[src/rtl/mdu_sequencer.sv]
// ---------------------------------------------------------------------------
// mdu_sequencer
//   Iterative RV32M multiply/divide unit together with its sequencing FSM.
//   Handles MUL/MULH/MULHSU/MULHU and DIV/DIVU/REM/REMU. Each operation
//   takes one shift-add (multiply) or shift-subtract (divide) step per cycle.
//   The work is done on operand magnitudes, and the sign is fixed up at the
//   end. Divide-by-zero and signed overflow are resolved at accept time
//   without iterating.
//
// Ports
//   clk      in   1     system clock, rising edge
//   rst_n    in   1     asynchronous active-low reset
//   start    in   1     operation request, sampled only in IDLE or DONE
//   funct3   in   3     RV32M operation select
//   op_a     in   XLEN  rs1 value (multiplicand / dividend)
//   op_b     in   XLEN  rs2 value (multiplier / divisor)
//   kill     in   1     synchronous flush, aborts the current operation
//   busy     out  1     high while iterating (CALC) or fixing signs (FIX)
//   done     out  1     one-cycle pulse, result valid this cycle
//   result   out  XLEN  registered result, held until overwritten
// ---------------------------------------------------------------------------
module mdu_sequencer #(
  parameter int XLEN = 32
) (
  input  logic            clk,
  input  logic            rst_n,
  input  logic            start,
  input  logic [2:0]      funct3,
  input  logic [XLEN-1:0] op_a,
  input  logic [XLEN-1:0] op_b,
  input  logic            kill,
  output logic            busy,
  output logic            done,
  output logic [XLEN-1:0] result
);

  localparam int CW = $clog2(XLEN);

  typedef enum logic [1:0] {
    IDLE,
    CALC,
    FIX,
    DONE
  } state_t;

  state_t r_state;
  state_t w_nextState;

  logic [CW-1:0]     r_cnt;
  logic [2:0]        r_funct3;
  logic [XLEN-1:0]   r_magA;
  logic [XLEN-1:0]   r_magB;
  logic              r_negProd;
  logic              r_negRem;
  logic [2*XLEN-1:0] r_prod;
  logic [XLEN-1:0]   r_rem;
  logic [XLEN-1:0]   r_quo;
  logic [XLEN-1:0]   r_result;

  logic              w_accept;
  logic              w_isDiv;
  logic              w_signedA;
  logic              w_signedB;
  logic              w_negA;
  logic              w_negB;
  logic [XLEN-1:0]   w_magA;
  logic [XLEN-1:0]   w_magB;
  logic [XLEN-1:0]   w_minNeg;
  logic              w_divZero;
  logic              w_overflow;
  logic              w_special;
  logic [XLEN-1:0]   w_specialVal;
  logic [XLEN:0]     w_addend;
  logic [XLEN:0]     w_sum;
  logic [XLEN:0]     w_shift;
  logic [XLEN:0]     w_diff;
  logic [2*XLEN-1:0] w_prodFix;
  logic [XLEN-1:0]   w_quoFix;
  logic [XLEN-1:0]   w_remFix;
  logic [XLEN-1:0]   w_fixVal;

  // Operand decode at accept time. MUL is treated as unsigned because its
  // low half does not depend on signedness, so it never needs a fix-up.
  always_comb begin
    w_isDiv   = funct3[2];
    w_signedA = (funct3 == 3'b001) || (funct3 == 3'b010) ||
                (funct3 == 3'b100) || (funct3 == 3'b110);
    w_signedB = (funct3 == 3'b001) || (funct3 == 3'b100) ||
                (funct3 == 3'b110);
    w_negA    = w_signedA & op_a[XLEN-1];
    w_negB    = w_signedB & op_b[XLEN-1];
    w_magA    = w_negA ? -op_a : op_a;
    w_magB    = w_negB ? -op_b : op_b;
    w_minNeg  = {1'b1, {(XLEN-1){1'b0}}};
    w_divZero = (op_b == '0);
    w_overflow = (op_a == w_minNeg) && (op_b == '1);
    // Overflow only matters for the signed DIV/REM encodings (funct3[0]=0).
    w_special = w_isDiv & (w_divZero | (w_overflow & ~funct3[0]));
    if (w_divZero) begin
      w_specialVal = funct3[1] ? op_a : '1;
    end else begin
      w_specialVal = funct3[1] ? '0 : w_minNeg;
    end
  end

  // Accept only when the unit is idle or presenting a result. A coincident
  // kill always wins over start.
  assign w_accept = start & ~kill & ((r_state == IDLE) || (r_state == DONE));

  // One iteration step. The multiply adds the multiplicand into the upper
  // half and shifts the whole product right, consuming one multiplier bit.
  // The divide shifts one dividend bit into the partial remainder and keeps
  // the subtraction only if it does not go negative (restoring division).
  always_comb begin
    w_addend = r_prod[0] ? {1'b0, r_magA} : '0;
    w_sum    = {1'b0, r_prod[2*XLEN-1:XLEN]} + w_addend;
    w_shift  = {r_rem, r_quo[XLEN-1]};
    w_diff   = w_shift - {1'b0, r_magB};
  end

  // Sign fix-up and result selection.
  always_comb begin
    w_prodFix = r_negProd ? -r_prod : r_prod;
    w_quoFix  = r_negProd ? -r_quo  : r_quo;
    w_remFix  = r_negRem  ? -r_rem  : r_rem;
    case (r_funct3)
      3'b000:                 w_fixVal = w_prodFix[XLEN-1:0];
      3'b001, 3'b010, 3'b011: w_fixVal = w_prodFix[2*XLEN-1:XLEN];
      3'b100, 3'b101:         w_fixVal = w_quoFix;
      default:                w_fixVal = w_remFix;
    endcase
  end

  // State register.
  always_ff @(posedge clk or negedge rst_n) begin
    if (!rst_n) begin
      r_state <= IDLE;
    end else begin
      r_state <= w_nextState;
    end
  end

  // Next-state logic. Special cases go straight to DONE, and kill returns
  // to IDLE from anywhere.
  always_comb begin
    w_nextState = r_state;
    if (kill) begin
      w_nextState = IDLE;
    end else begin
      case (r_state)
        IDLE, DONE: begin
          if (start) begin
            w_nextState = w_special ? DONE : CALC;
          end else begin
            w_nextState = IDLE;
          end
        end
        CALC: begin
          if (r_cnt == CW'(XLEN - 1)) begin
            w_nextState = FIX;
          end
        end
        FIX:     w_nextState = DONE;
        default: w_nextState = IDLE;
      endcase
    end
  end

  // Datapath registers. Latched operand copies are the only values used
  // after accept, so the inputs are free to change afterwards. The result
  // register changes only on a special-case accept or at the end of FIX.
  always_ff @(posedge clk or negedge rst_n) begin
    if (!rst_n) begin
      r_cnt     <= '0;
      r_funct3  <= '0;
      r_magA    <= '0;
      r_magB    <= '0;
      r_negProd <= 1'b0;
      r_negRem  <= 1'b0;
      r_prod    <= '0;
      r_rem     <= '0;
      r_quo     <= '0;
      r_result  <= '0;
    end else if (w_accept) begin
      r_cnt     <= '0;
      r_funct3  <= funct3;
      r_magA    <= w_magA;
      r_magB    <= w_magB;
      r_negProd <= w_negA ^ w_negB;
      r_negRem  <= w_negA;
      r_prod    <= {{XLEN{1'b0}}, w_magB};
      r_rem     <= '0;
      r_quo     <= w_magA;
      if (w_special) begin
        r_result <= w_specialVal;
      end
    end else if (!kill && (r_state == CALC)) begin
      r_cnt <= r_cnt + CW'(1);
      if (r_funct3[2]) begin
        r_quo <= {r_quo[XLEN-2:0], ~w_diff[XLEN]};
        r_rem <= w_diff[XLEN] ? w_shift[XLEN-1:0] : w_diff[XLEN-1:0];
      end else begin
        r_prod <= {w_sum, r_prod[XLEN-1:1]};
      end
    end else if (!kill && (r_state == FIX)) begin
      r_result <= w_fixVal;
    end
  end

  assign busy   = (r_state == CALC) || (r_state == FIX);
  assign done   = (r_state == DONE);
  assign result = r_result;

endmodule
[config.mk]
export PLATFORM = asap7
export DESIGN_NAME = mdu_sequencer
export DESIGN_NICKNAME = d
export VERILOG_FILES = /design/src/rtl/mdu_sequencer.sv
export SDC_FILE = /design/constraint.sdc
export NUM_CORES = 1
export LEC_CHECK = 0
export BUFFER_PORTS_ARGS = -buffer_cell BUFx2_ASAP7_75t_R
export CORE_MARGIN = 1
export CORE_UTILIZATION = 40
export CORNER = TC
export DETAILED_ROUTE_END_ITERATION = 10
export SETUP_SLACK_MARGIN = 10.0
export SLEW_MARGIN = 20
export SYNTH_ARGS = -nofsm -noshare
export SYNTH_HDL_FRONTEND = slang
export SYNTH_SLANG_ARGS = --single-unit
[constraint.sdc]
# times in ps, capacitances in fF
create_clock -name clk -period 1160 [get_ports clk]
set_input_delay 232 -clock clk [delete_from_list [all_inputs] [get_ports clk]]
set_output_delay 232 -clock clk [all_outputs]
set_load 5 [all_outputs]
After elaboration in Yosys (flattened, before gate mapping):

Index checks and enable logic that the tools add are counted.

* output and inout bits: 34
* memory bits (read-only): 0
* memories kept: 0
* bits of input ports: 71
* bits in latches: 0
* RAM bits: 0
* register bits after elaboration: 236
* word-level logic and storage cells: 103

* multiplexer cells: 31
* equality and inequality tests: 19
* reductions and logical operators: 23
* shift-type cells: 0
* bitwise operators: 11
* $mul: 0
* add/subtract/negate cells: 8
* order comparisons: 0
* div/mod/pow operators: 0

Operators with widths (count)
* $mux W32: 19
* $mux W64: 4
* $neg A32 Y32: 4
* $pmux W32 S3: 1
* $eq A32 B32 Y1 const B: 2
* $neg A64 Y64: 1
* $add A32 B32 Y33: 1
* $sub A33 B32 Y33: 1
* $logic_not A32 Y1: 1
* $eq A3 B3 Y1 const B: 4
* $mux W5: 2
* $eq A3 B2 Y1 const B: 3
* $mux W2: 4
* $logic_or A1 B1 Y1: 7
* $and A1 B1 Y1: 6
* $eq A3 B1 Y1 const B: 2
* $pmux W2 S3: 1
* $reduce_bool A2 Y1: 3
* $add A5 B1 Y5 const B: 1
* $eq A5 B5 Y1 const B: 1
* $eq A2 B2 Y1 const B: 2
* $ne A2 B1 Y1 const B: 2
* $reduce_and A2 Y1: 2
* $reduce_or A2 Y1: 2
* 12 further kinds: 16

Logic depth before layout (Yosys ltp):

Gate-level depths: netlist of run 1.

* depth in word-level cells: 9
* depth in mapped cells: 19
* gate-level depth less buffers: 13

Least setup slack after synthesis of run 1:

Ideal clock, no wire load.

* path type: reg-to-reg
* from: reg r_prod[0]
* to: reg r_prod[59]
* path buffers: 7
* clock period less this slack: 748.4 ps
* stages on the path, launching flop included: 20
* setup time: 26.8 ps
* data arrival time: 721.7 ps
* slack: 411.6 ps
* data required time: 1133.2 ps
* path through: DFFASRHQNx1 > BUFx2 > BUFx2 > BUFx2 > BUFx2 > BUFx2 > BUFx2 > BUFx2 > NOR2x1 > FAx1 > OR2x2 > MAJx2 > OA22x2 > OA211x2 > OR5x1 > OA211x2 > OA22x2 > OA222x2 > XOR2x2 > OAI22x1

* longest elaborated chain between the ends: 5

RTL lines
* start: declaration: line 55 `logic [2*XLEN-1:0] r_prod;`
* start signal: assignment: line 191 `r_prod <= {{XLEN{1'b0}}, w_magB};`
* start signal: assignment: line 203 `r_prod <= {w_sum, r_prod[XLEN-1:1]};`
* $mux W32: line 115 `w_addend = r_prod[0] ? {1'b0, r_magA} : '0;`
* $add A32 B32 Y33: line 116 `w_sum = {1'b0, r_prod[2*XLEN-1:XLEN]} + w_addend;`
* $mux W64: line 199 `if (r_funct3[2]) begin`
* $mux W64: line 197 `end else if (!kill && (r_state == CALC)) begin`
* $mux W64: line 184 `end else if (w_accept) begin`

No other way between the ends. The select of a mux whose other input is x is not followed.
A chain may end at the register's enable or synchronous reset.

Final worst setup path of run 1:

* from: in op_a[3]
* to: reg r_result[2] (netlist: result[2])

* longest elaborated chain between the ends: 7

RTL lines
* start: declaration: line 29 `input logic [XLEN-1:0] op_a,`
* $eq A32 B32 Y1: line 96 `w_overflow = (op_a == w_minNeg) && (op_b == '1);`
* $logic_and A1 B1 Y1: line 96
* $and A1 B1 Y1: line 98 `w_special = w_isDiv & (w_divZero | (w_overflow & ~funct3[0]));`
* $or A1 B1 Y1: line 98
* $and A1 B1 Y1: line 98
* $ne A2 B1 Y1 (no source line)
* $reduce_and A3 Y1 (no source line)
* end signal: assignment: line 195 `r_result <= w_specialVal;`
* end signal: assignment: line 206 `r_result <= w_fixVal;`
* end: declaration: line 58 `logic [XLEN-1:0] r_result;`

No other way between the ends.

==> impl_metrics.yaml, run 1 <==
run_status:
  outcome: "complete, no violations"
cells_and_area:
  layout_common_cells: "257 x AO21x1, 236 x DFFASRHQNx1, 236 x TIEHIx1"
  multi_input_area_um2: 204
  final_common_cell: "AO21x1"
  fill_cells: 3947
  antenna_cells: 0
  finalNetCount: 2641
  seqCellArea_um2: 89.5
  synthToLayoutAreaGrowth_pct: 6.98
  drive_gt1_share_pct: 34.6
worst_setup_path:
  path_delay_family: "simple AND/OR/NAND/NOR gates"
  cp.required_ps: 1225
  worst_setup_path_end_kind: "flop"
  worstPathMaxFanout: 27
  cp-start-kind: "primary input"
  path_class: "primary input to flop"
  crit_path_cell_trace: "BUFx2, OR5x1, OR3x1, OR5x1, OR4x1, NOR2x1, AO21x1, AO21x1, OA21x2, AO32x1"
  crit_arrival_ps: 722
  max_stage_delay_ps: 88
  crit_slowest_cell: "AO21x1"
  rrSetupSlack_ps: 571
  crit_buf_inv: 1
grt:
  grt_pass1_vias: 20900
  grt_max_degree: 116
  grt_overflow: 0
  grt_pass1_wl_mm: 12.9
  grt_usage_pct: 11.5
drt:
  drt_iter0_drc: 642
  via_count: 24800
  wl_mm: 8.97
  antenna_left: 0
  vias_per_cell: 8.74
  drc: 0
  wl_per_cell_um: 3.16
  drt_pass1_iterations: 6
synthesis:
  netlist_area_um2: 315
  synth_area_per_cell_um2: 0.133
  synth_cell_type_count: 45
  synth_ff_type: "DFFASRHQNx1"
  yosys_warnings: 1
  async_flop_share_pct: 100
  ys_seq_area_share_pct: 28.4
  synthCells: 2371
  synth_seq_cells: 236
sta:
  slew_headroom_pct: 7.04
  fin_crit_ps: 657
  setup_violations: 0
  finalCritPeriodShare_pct: 56.6
  hold_viol: 0
  fmax_mhz: 1520
  setup_ws_ps: 503
  finalMaxSlewViolations: 0
  rsz0062_at_grt: "false"
  fin_skew_ps: 9.52
  tns_ps: 0
  worst_pin_slew_ps: 297
floorplan:
  coreArea_um2: 778
  num_rows: 103
  dieArea_um2: 903
  ios: 105
  die_x_um: 30.0
  initial_core_util_pct: 40.4
  die_h_um: 30.0
run:
  maxCapViolations: 0
cts:
  cts_sinks: 236
  postCtsHoldBufs: 0
  h-tree-depth: 1
  clk_pin_slew_worst_paths_ps: 16
  clock_latency_ps: 90
  cts_buffers: 16
  ctsResizeCount: 0
  postCtsSetupBuffers: 0
  cts_root_buffer: "BUFx8"
  tritoncts: "built"
  clockBufferDepth: 3
placement:
  dp_slack_ps: 424
  gp_congestion: 0.610
  dp_hpwl_mm: 6.88
  port_buffers: 104
pwr:
  p_leak_nw: 255
  cellPowerDensity_nw_per_um2: 5790
  ir_drop_mv: 1.94
worst_hold_path:
  hp-class: "flop to flop"
[per-layer routing]
metal	vias to the layer above	wire length, um	global-route usage, %
M7	-	0	0
M6	0	0	0
M5	2	115	1.12
M4	98	1140	3.45
M3	1733	4290	23.2
M2	14300	3420	28.4
M1	8669	-	-
[flip-flops by register name (all words and copies together), names as in the netlist]
name / flops
r_prod: 64
r_quo: 32
r_negProd: 1
r_magA: 32
r_rem: 32
r_cnt: 5
r_negRem: 1
r_state: 2
r_funct3: 3
result: 32
r_magB: 32
[stage by stage]
stage | hold WS [ps] | utilization [%] | power (W) | cell area (um2) | std cells
final | 58.8 | 43.3 | 0.00195 | 337 | 2835
after global routing | 62.4 | 43.3 | 0.00201 | 337 | 2835
after CTS | 59.1 | 43.1 | 0.00193 | 335 | 2831
after detailed placement | 59.5 | 42.3 | 0.00172 | 329 | 2804
after global placement | 60.0 | 42.2 | 0.00171 | 328 | 2800
after floorplan | 55.2 | - | 0.00155 | 325 | 2606
[cell families (layout without fill, tap and decap cells)]
kind of cell | count (synthesis) | count (layout) | synth area share [%]
fa+ha+maj | 39 | 39 | 1.67
simple gates | 662 | 662 | 19.6
other cells | 1 | 236 | 0.0139
xor+xnor | 263 | 263 | 13.4
buf+inv | 351 | 322 | 6.63
compound gates | 819 | 819 | 30.3
flops | 236 | 236 | 28.4
[synth_stat cells (5+ instances only)]
cell type	instances	share of area, %
AO221x1	43	2.0
AND2x2	166	4.6
OA211x2	47	1.7
AO32x1	61	2.3
AND5x1	25	0.93
AO22x1	13	0.54
OA222x2	6	0.33
MAJx2	37	1.5
BUFx2	179	4.1
AO21x1	257	7.1
AO222x2	12	0.67
OR3x1	79	2.2
OR2x2	62	1.7
NOR2x1	72	2.0
AND3x1	111	3.1
OR5x1	7	0.26
OAI21x1	47	1.7
OR4x1	21	0.68
OA21x2	119	3.9
NOR3x1	5	0.25
NAND2x1	50	1.4
AND4x1	45	1.5
OA22x2	7	0.32
OAI22x1	23	1.1
DFFASRHQNx1	236	28
XOR2x2	61	3.1
AOI21x1	99	3.7
NAND3x1	16	0.82
INVx1	168	2.3
OA31x2	5	0.35
XNOR2x2	199	10
AOI221x1	5	0.32
AOI211x1	58	3.2
AO33x2	6	0.28
[area by class of cell]
type	count	area share [%]
clock inverters	4	0.0910
flip-flops and latches	236	26.6
tie cells	236	3.07
well taps	258	2.24
multi-input cells	1783	60.7
repair buffers	127	3.36
clock buffers	23	1.80
inverters	168	2.18
[worst paths after layout]
kind | endpoint | start | depth (start not counted)
max | result[2]$_DFFE_PN0P_ | op_a[3] | 10
min | result[26]$_DFFE_PN0P_ | result[26]$_DFFE_PN0P_ | 1
max reg2reg | r_rem[3]$_DFFE_PN0P_ | r_quo[31]$_DFFE_PN0P_ | 12
min reg2reg | result[26]$_DFFE_PN0P_ | result[26]$_DFFE_PN0P_ | 1
max in group asynchronous | r_cnt[0]$_DFFE_PN0P_ | rst_n | 4
min in group asynchronous | r_prod[37]$_DFFE_PN0P_ | rst_n | 1
[power by group]
group / internal (W) / leakage (nW) / switching, W
sequential: 0.000352 / 39.6 / 0.000176
combinational: 0.000617 / 206 / 0.000599
clock: 0.000110 / 9.68 / 0.0000935
total: 0.00108 / 255 / 0.000869
No activity file was read; power rests on OpenSTA's default activity.
==> run 2: changes to the inputs <==
==> constraint.sdc (replaced) <==
# times in ps, capacitances in fF
create_clock -name clk -period 660 [get_ports clk]
set_input_delay 132 -clock clk [delete_from_list [all_inputs] [get_ports clk]]
set_output_delay 132 -clock clk [all_outputs]
set_load 5 [all_outputs]
==> run 2 against run 1 <==
  * Register-to-register slack lost 480 ps
  * Clock skew is essentially flat
  * Combinational power grew 75%
  * Non-clock buffer count grew 20
  * Critical path type is now flop to flop
  * Largest power group unchanged
==> impl_metrics.yaml, run 2 (synthesis gave the netlist of run 1 again) <==
cts:
  cts_root_buffer: "BUFx8"
  clk_pin_slew_worst_paths_ps: 18
  postCtsHoldBufs: 0
  postCtsSetupBuffers: 0
  h-tree-depth: 1
  ctsResizeCount: 0
  clockBufferDepth: 3
  cts_buffers: 17
  tritoncts: "built"
  clock_latency_ps: 91
  cts_sinks: 236
run:
  maxCapViolations: 0
grt:
  grt_overflow: 0
  grt_usage_pct: 11.7
  grt_pass1_wl_mm: 13.1
  grt_max_degree: 145
  grt_pass1_vias: 21000
drt:
  vias_per_cell: 8.72
  wl_per_cell_um: 3.19
  drc: 0
  drt_pass1_iterations: 5
  antenna_left: 0
  via_count: 24900
  drt_iter0_drc: 785
  wl_mm: 9.11
pwr:
  cellPowerDensity_nw_per_um2: 10100
  ir_drop_mv: 3.32
  p_leak_nw: 259
cells_and_area:
  antenna_cells: 0
  regMostFlops: "r_prod"
  synthToLayoutAreaGrowth_pct: 7.69
  finalNetCount: 2662
  drive_gt1_share_pct: 35.1
  final_util_pct: 43.5
  final_common_cell: "AO21x1"
  largest_register_ffs: 64
  layout_common_cells: "257 x AO21x1, 236 x DFFASRHQNx1, 236 x TIEHIx1"
worst_setup_path:
  crit_path_cell_trace: "BUFx6f, BUFx3, NOR2x1, XNOR2x2, NAND2x1, AO21x1, OR5x1, OA211x2, OA22x2, OA222x2, XOR2x2, OAI22x1"
  crit_buf_inv: 2
  cp.required_ps: 721
  max_stage_delay_ps: 83
  crit_arrival_ps: 626
  path_delay_family: "compound AO/OA/AOI/OAI gates"
  worstPathMaxFanout: 56
  crit_slowest_cell: "BUFx3"
  path_class: "flop to flop"
  worst_setup_path_end_kind: "flop"
  cp-start-kind: "flop"
floorplan:
  die_x_um: 30.0
  num_rows: 103
  ios: 105
  initial_core_util_pct: 40.4
  die_h_um: 30.0
  dieArea_um2: 903
  coreArea_um2: 778
sta:
  fin_skew_ps: 9.55
  finalMaxSlewViolations: 0
  fmax_mhz: 1770
  setup_violations: 0
  slew_headroom_pct: 29.3
  fin_crit_ps: 564
  tns_ps: 0
  worst_pin_slew_ps: 226
  hold_viol: 0
  finalCritPeriodShare_pct: 85.5
  rsz0062_at_grt: "false"
placement:
  gp_congestion: 0.636
  port_buffers: 104
  dp_hpwl_mm: 7.10
run_status:
  outcome: "complete, no violations"
worst_hold_path:
  hp-class: "primary input to asynchronous set/reset pin"
-- run 2: changes by cell type in the layout (fill, tap and decap cells not counted), sizes merged --
cell and change:
BUF +18, CKINVDC +1, INV +2
-- run 2: final timing paths --
check,startpoint,to,slack (ps),cells past startpoint
min reg2reg,result[30]$_DFFE_PN0P_,result[30]$_DFFE_PN0P_,58,1
max,r_prod[0]$_DFFE_PN0P_,r_prod[59]$_DFFE_PN0P_,96,12
min,rst_n,r_prod[39]$_DFFE_PN0P_,52,2
max reg2reg,r_prod[0]$_DFFE_PN0P_,r_prod[59]$_DFFE_PN0P_,96,12
max in group asynchronous,rst_n,r_state[0]$_DFFE_PN0P_,426,4
min in group clk,result[30]$_DFFE_PN0P_,result[30]$_DFFE_PN0P_,58,1
-- run 2: area by class of cell --
cell class,count,area (um2)
Multi-Input combinational cell,1783,204
Tie cell,236,10.3
Clock buffer,21,5.67
Timing Repair Buffer,147,13.3
Fill cell,3898,439
Tap cell,258,7.52
Sequential cell,236,89.5
Inverter,168,7.35
Clock inverter,7,0.948
-- run 2: power by group --
group	internal, W	switching, W
Sequential	0.000618	0.000308
Combinational	0.00108	0.00107
Clock	0.000187	0.000175
Total	0.00188	0.00155
-- run 2: worst register-to-register path, stage by stage, from the launching register on --
cell         delay [ps]
DFFASRHQNx1          63
BUFx6f               37
BUFx3                94
NOR2x1               63
XNOR2x2              43
NAND2x1              14
AO21x1               28
OR5x1                42
OA211x2              41
OA22x2               32
OA222x2              36
XOR2x2               30
OAI22x1              14
-- run 2: metrics by stage --
step                instances  hold slack (ps)  instance area, um2  total power (W)  setup slack, ps
floorplan                2606             55.2                 325          0.00274             12.8
global placement         2825             59.2                 331          0.00303             75.5
detailed placement       2825             59.2                 331          0.00305             67.4
CTS                      2853             58.8                 337          0.00341             97.6
global route             2856             48.4                 339          0.00353             82.7
finish                   2856             52.0                 339          0.00343             95.5
-- run 2: routing by layer --
layer	wire, um	GRT usage (%)	up-vias
M3	4340	23.5	1808
M7	0	0	-
M6	11	0	0
M2	3430	29.1	14300
M4	1200	3.35	89
M1	-	-	8713
M5	128	1.31	2
==> run 3: changes to the inputs <==
==> constraint.sdc (replaced) <==
# times in ps, capacitances in fF
create_clock -name clk -period 490 [get_ports clk]
set_input_delay 98 -clock clk [delete_from_list [all_inputs] [get_ports clk]]
set_output_delay 98 -clock clk [all_outputs]
set_load 5 [all_outputs]
==> run 3 against run 2 <==
  * Via count grew 4.6%
  * Critical path depth grew 1
  * Register-to-register slack lost 88 ps
  * Non-clock buffer count grew 181
  * Worst setup slack lost 88 ps
  * Core utilization grew 2.0 points
  * Wire length grew 3.9%
  * Maximum frequency grew 17%
  * Clock skew grew 2.9 ps
  * Sequential share of layout area shrank 1.2 points
  * Critical endpoint unchanged
  * Largest cell class unchanged
  * Largest power group unchanged
==> impl_metrics.yaml, run 3 (synthesis gave the netlist of run 1 again) <==
run_status:
  outcome: "complete, no violations"
sta:
  rsz0062_at_grt: "true"
  fmax_mhz: 2070
  whs_ps: 13.0
  fin_skew_ps: 12.4
  setup_violations: 0
  tns_ps: 0
  setup_ws_ps: 7.53
  slew_headroom_pct: 38.7
  fin_crit_ps: 482
  worst_pin_slew_ps: 196
  finalCritPeriodShare_pct: 98.5
  finalMaxSlewViolations: 0
  hold_viol: 0
cells_and_area:
  seqCellArea_um2: 89.5
  regMostFlops: "r_prod"
  synthToLayoutAreaGrowth_pct: 12.7
  largest_register_ffs: 64
  layout_common_cells: "256 x AO21x1, 236 x DFFASRHQNx1, 236 x TIEHIx1"
  drive_gt1_share_pct: 39.6
  antenna_cells: 0
  fill_cells: 3961
  final_common_cell: "AO21x1"
  multi_input_area_um2: 205
  finalNetCount: 2842
worst_setup_path:
  worstPathMaxFanout: 7
  r2r-end: "r_prod[59]$_DFFE_PN0P_"
  cp.required_ps: 554
  rrSetupSlack_ps: 8
  r2r_cells: 13
  crit_arrival_ps: 546
  cp-start-kind: "flop"
  r2r-start: "r_prod[0]$_DFFE_PN0P_"
  path_class: "flop to flop"
  worst_setup_path_end_kind: "flop"
drt:
  drt_iter0_drc: 715
  via_count: 26100
  drc: 0
  drt_pass1_iterations: 4
  wl_per_cell_um: 3.12
  wl_mm: 9.46
  route.m4.wl_mm: 1.25
  antenna_left: 0
  vias_per_cell: 8.58
  wl_m3_mm: 4.58
  wl_m2_mm: 3.48
pwr:
  power_frac_comb_pct: 66.3
  pwr-share-seq_pct: 23.6
  p_leak_nw: 286
  sw_frac_of_total_pct: 44.0
  ir_drop_mv: 4.56
  internal_power_w: 0.00270
  cellPowerDensity_nw_per_um2: 13600
  power_w: 0.00483
  clock_power_share_pct: 10.1
  p_switching_w: 0.00213
cts:
  clockBufferDepth: 3
  clk_pin_slew_worst_paths_ps: 18
  cts_root_buffer: "BUFx8"
  cts_buffers: 16
  clock_latency_ps: 93
  tritoncts: "built"
  h-tree-depth: 1
  cts_sinks: 236
floorplan:
  initial_core_util_pct: 40.4
  die_x_um: 30.0
  num_rows: 103
  die_h_um: 30.0
  coreArea_um2: 778
  ios: 105
  dieArea_um2: 903
placement:
  dp_hpwl_mm: 7.50
  dp_slack_ps: -5.61
  gp_congestion: 0.636
  port_buffers: 104
worst_hold_path:
  hp-class: "primary input to asynchronous set/reset pin"
grt:
  grt_overflow: 0
  grt_usage_pct: 12.2
  grt_max_degree: 88
  grt_pass1_wl_mm: 13.7
  grt_pass1_vias: 22200
run:
  maxCapViolations: 0
## run 3: cell types whose count changed in the layout (fill, tap and decap cells not counted), sizes merged
| cell | previous run | this run |
|---|---|---|
| CKINVDC | 1 | 0 |
| BUF | 168 | 353 |
| INV | 174 | 171 |
## run 3: layout make-up
class                   count  area share, %
clock buffers              25           1.75
clock inverters             3         0.0699
inverters                 168           2.08
multi-input cells        1783           57.7
flip-flops and latches    236           25.2
well taps                 258           2.12
tie cells                 236           2.91
repair buffers            328           8.09
## run 3: what timing repair did
item | in CTS | in global routing
gates resized for setup | 2 | 6
hold buffers | 0 | 0
pin swaps | 6 | 8
cloned | 0 | 1
setup endpoints to repair | 10 | 28
setup buffers | 4 | 9
## run 3: stage by stage
stage               cell area (um2)  utilization (%)  std cells
finish                          355             45.6       3037
global route                    355             45.6       3037
CTS                             353             45.4       3027
detailed placement              346             44.5       2995
global placement                346             44.5       2995
floorplan                       326                -       2606
## run 3: power groups by stage
| stage | sequential, W | combinational [W] | clock [W] |
|---|---|---|---|
| 3_5_place_dp | 0.00115 | 0.00313 | 0 |
| 6_report | 0.00114 | 0.00320 | 0.000489 |
| 2_1_floorplan | 0.00103 | 0.00268 | 0 |
| 5_1_grt | 0.00116 | 0.00330 | 0.000508 |
| 4_1_cts | 0.00114 | 0.00314 | 0.000490 |
| 3_3_place_gp | 0.00114 | 0.00311 | 0 |
## run 3: how the worst max path moves through the flow
stage / from / endpoint / slack (ps) / cells past startpoint
after global placement: r_prod[0]$_DFFE_PN0P_ / r_prod[59]$_DFFE_PN0P_ / -5 / 12
final: r_prod[0]$_DFFE_PN0P_ / r_prod[59]$_DFFE_PN0P_ / 8 / 13
after global routing: r_prod[32]$_DFFE_PN0P_ / r_prod[59]$_DFFE_PN0P_ / -4 / 13
after CTS: r_prod[0]$_DFFE_PN0P_ / r_prod[59]$_DFFE_PN0P_ / 4 / 12
after floorplan: r_prod[0]$_DFFE_PN0P_ / r_prod[59]$_DFFE_PN0P_ / -124 / 19
after detailed placement: r_prod[0]$_DFFE_PN0P_ / r_prod[61]$_DFFE_PN0P_ / -6 / 13
## run 3: metal layers
| metal | up-vias | GRT usage (%) | part of all wire (%) |
|---|---|---|---|
| M1 | 9073 | - | - |
| M5 | 0 | 1.59 | 1.7 |
| M3 | 1984 | 24.8 | 48 |
| M2 | 14900 | 29.5 | 37 |
| M7 | - | 0 | 0 |
| M6 | 0 | 0 | 0 |
| M4 | 104 | 3.55 | 13 |
## run 3: worst max-delay path, cell delays in order (launching register included)
cell and delay (ps):
DFFASRHQNx1 60, BUFx6f 23, BUFx2 32, BUFx3 25, NOR3x1 12, OR4x1 46, OR2x2 27, OA211x2 36
OR5x1 49, OA211x2 39, OA22x2 30, OA222x2 33, XOR2x2 28, OAI22x1 13
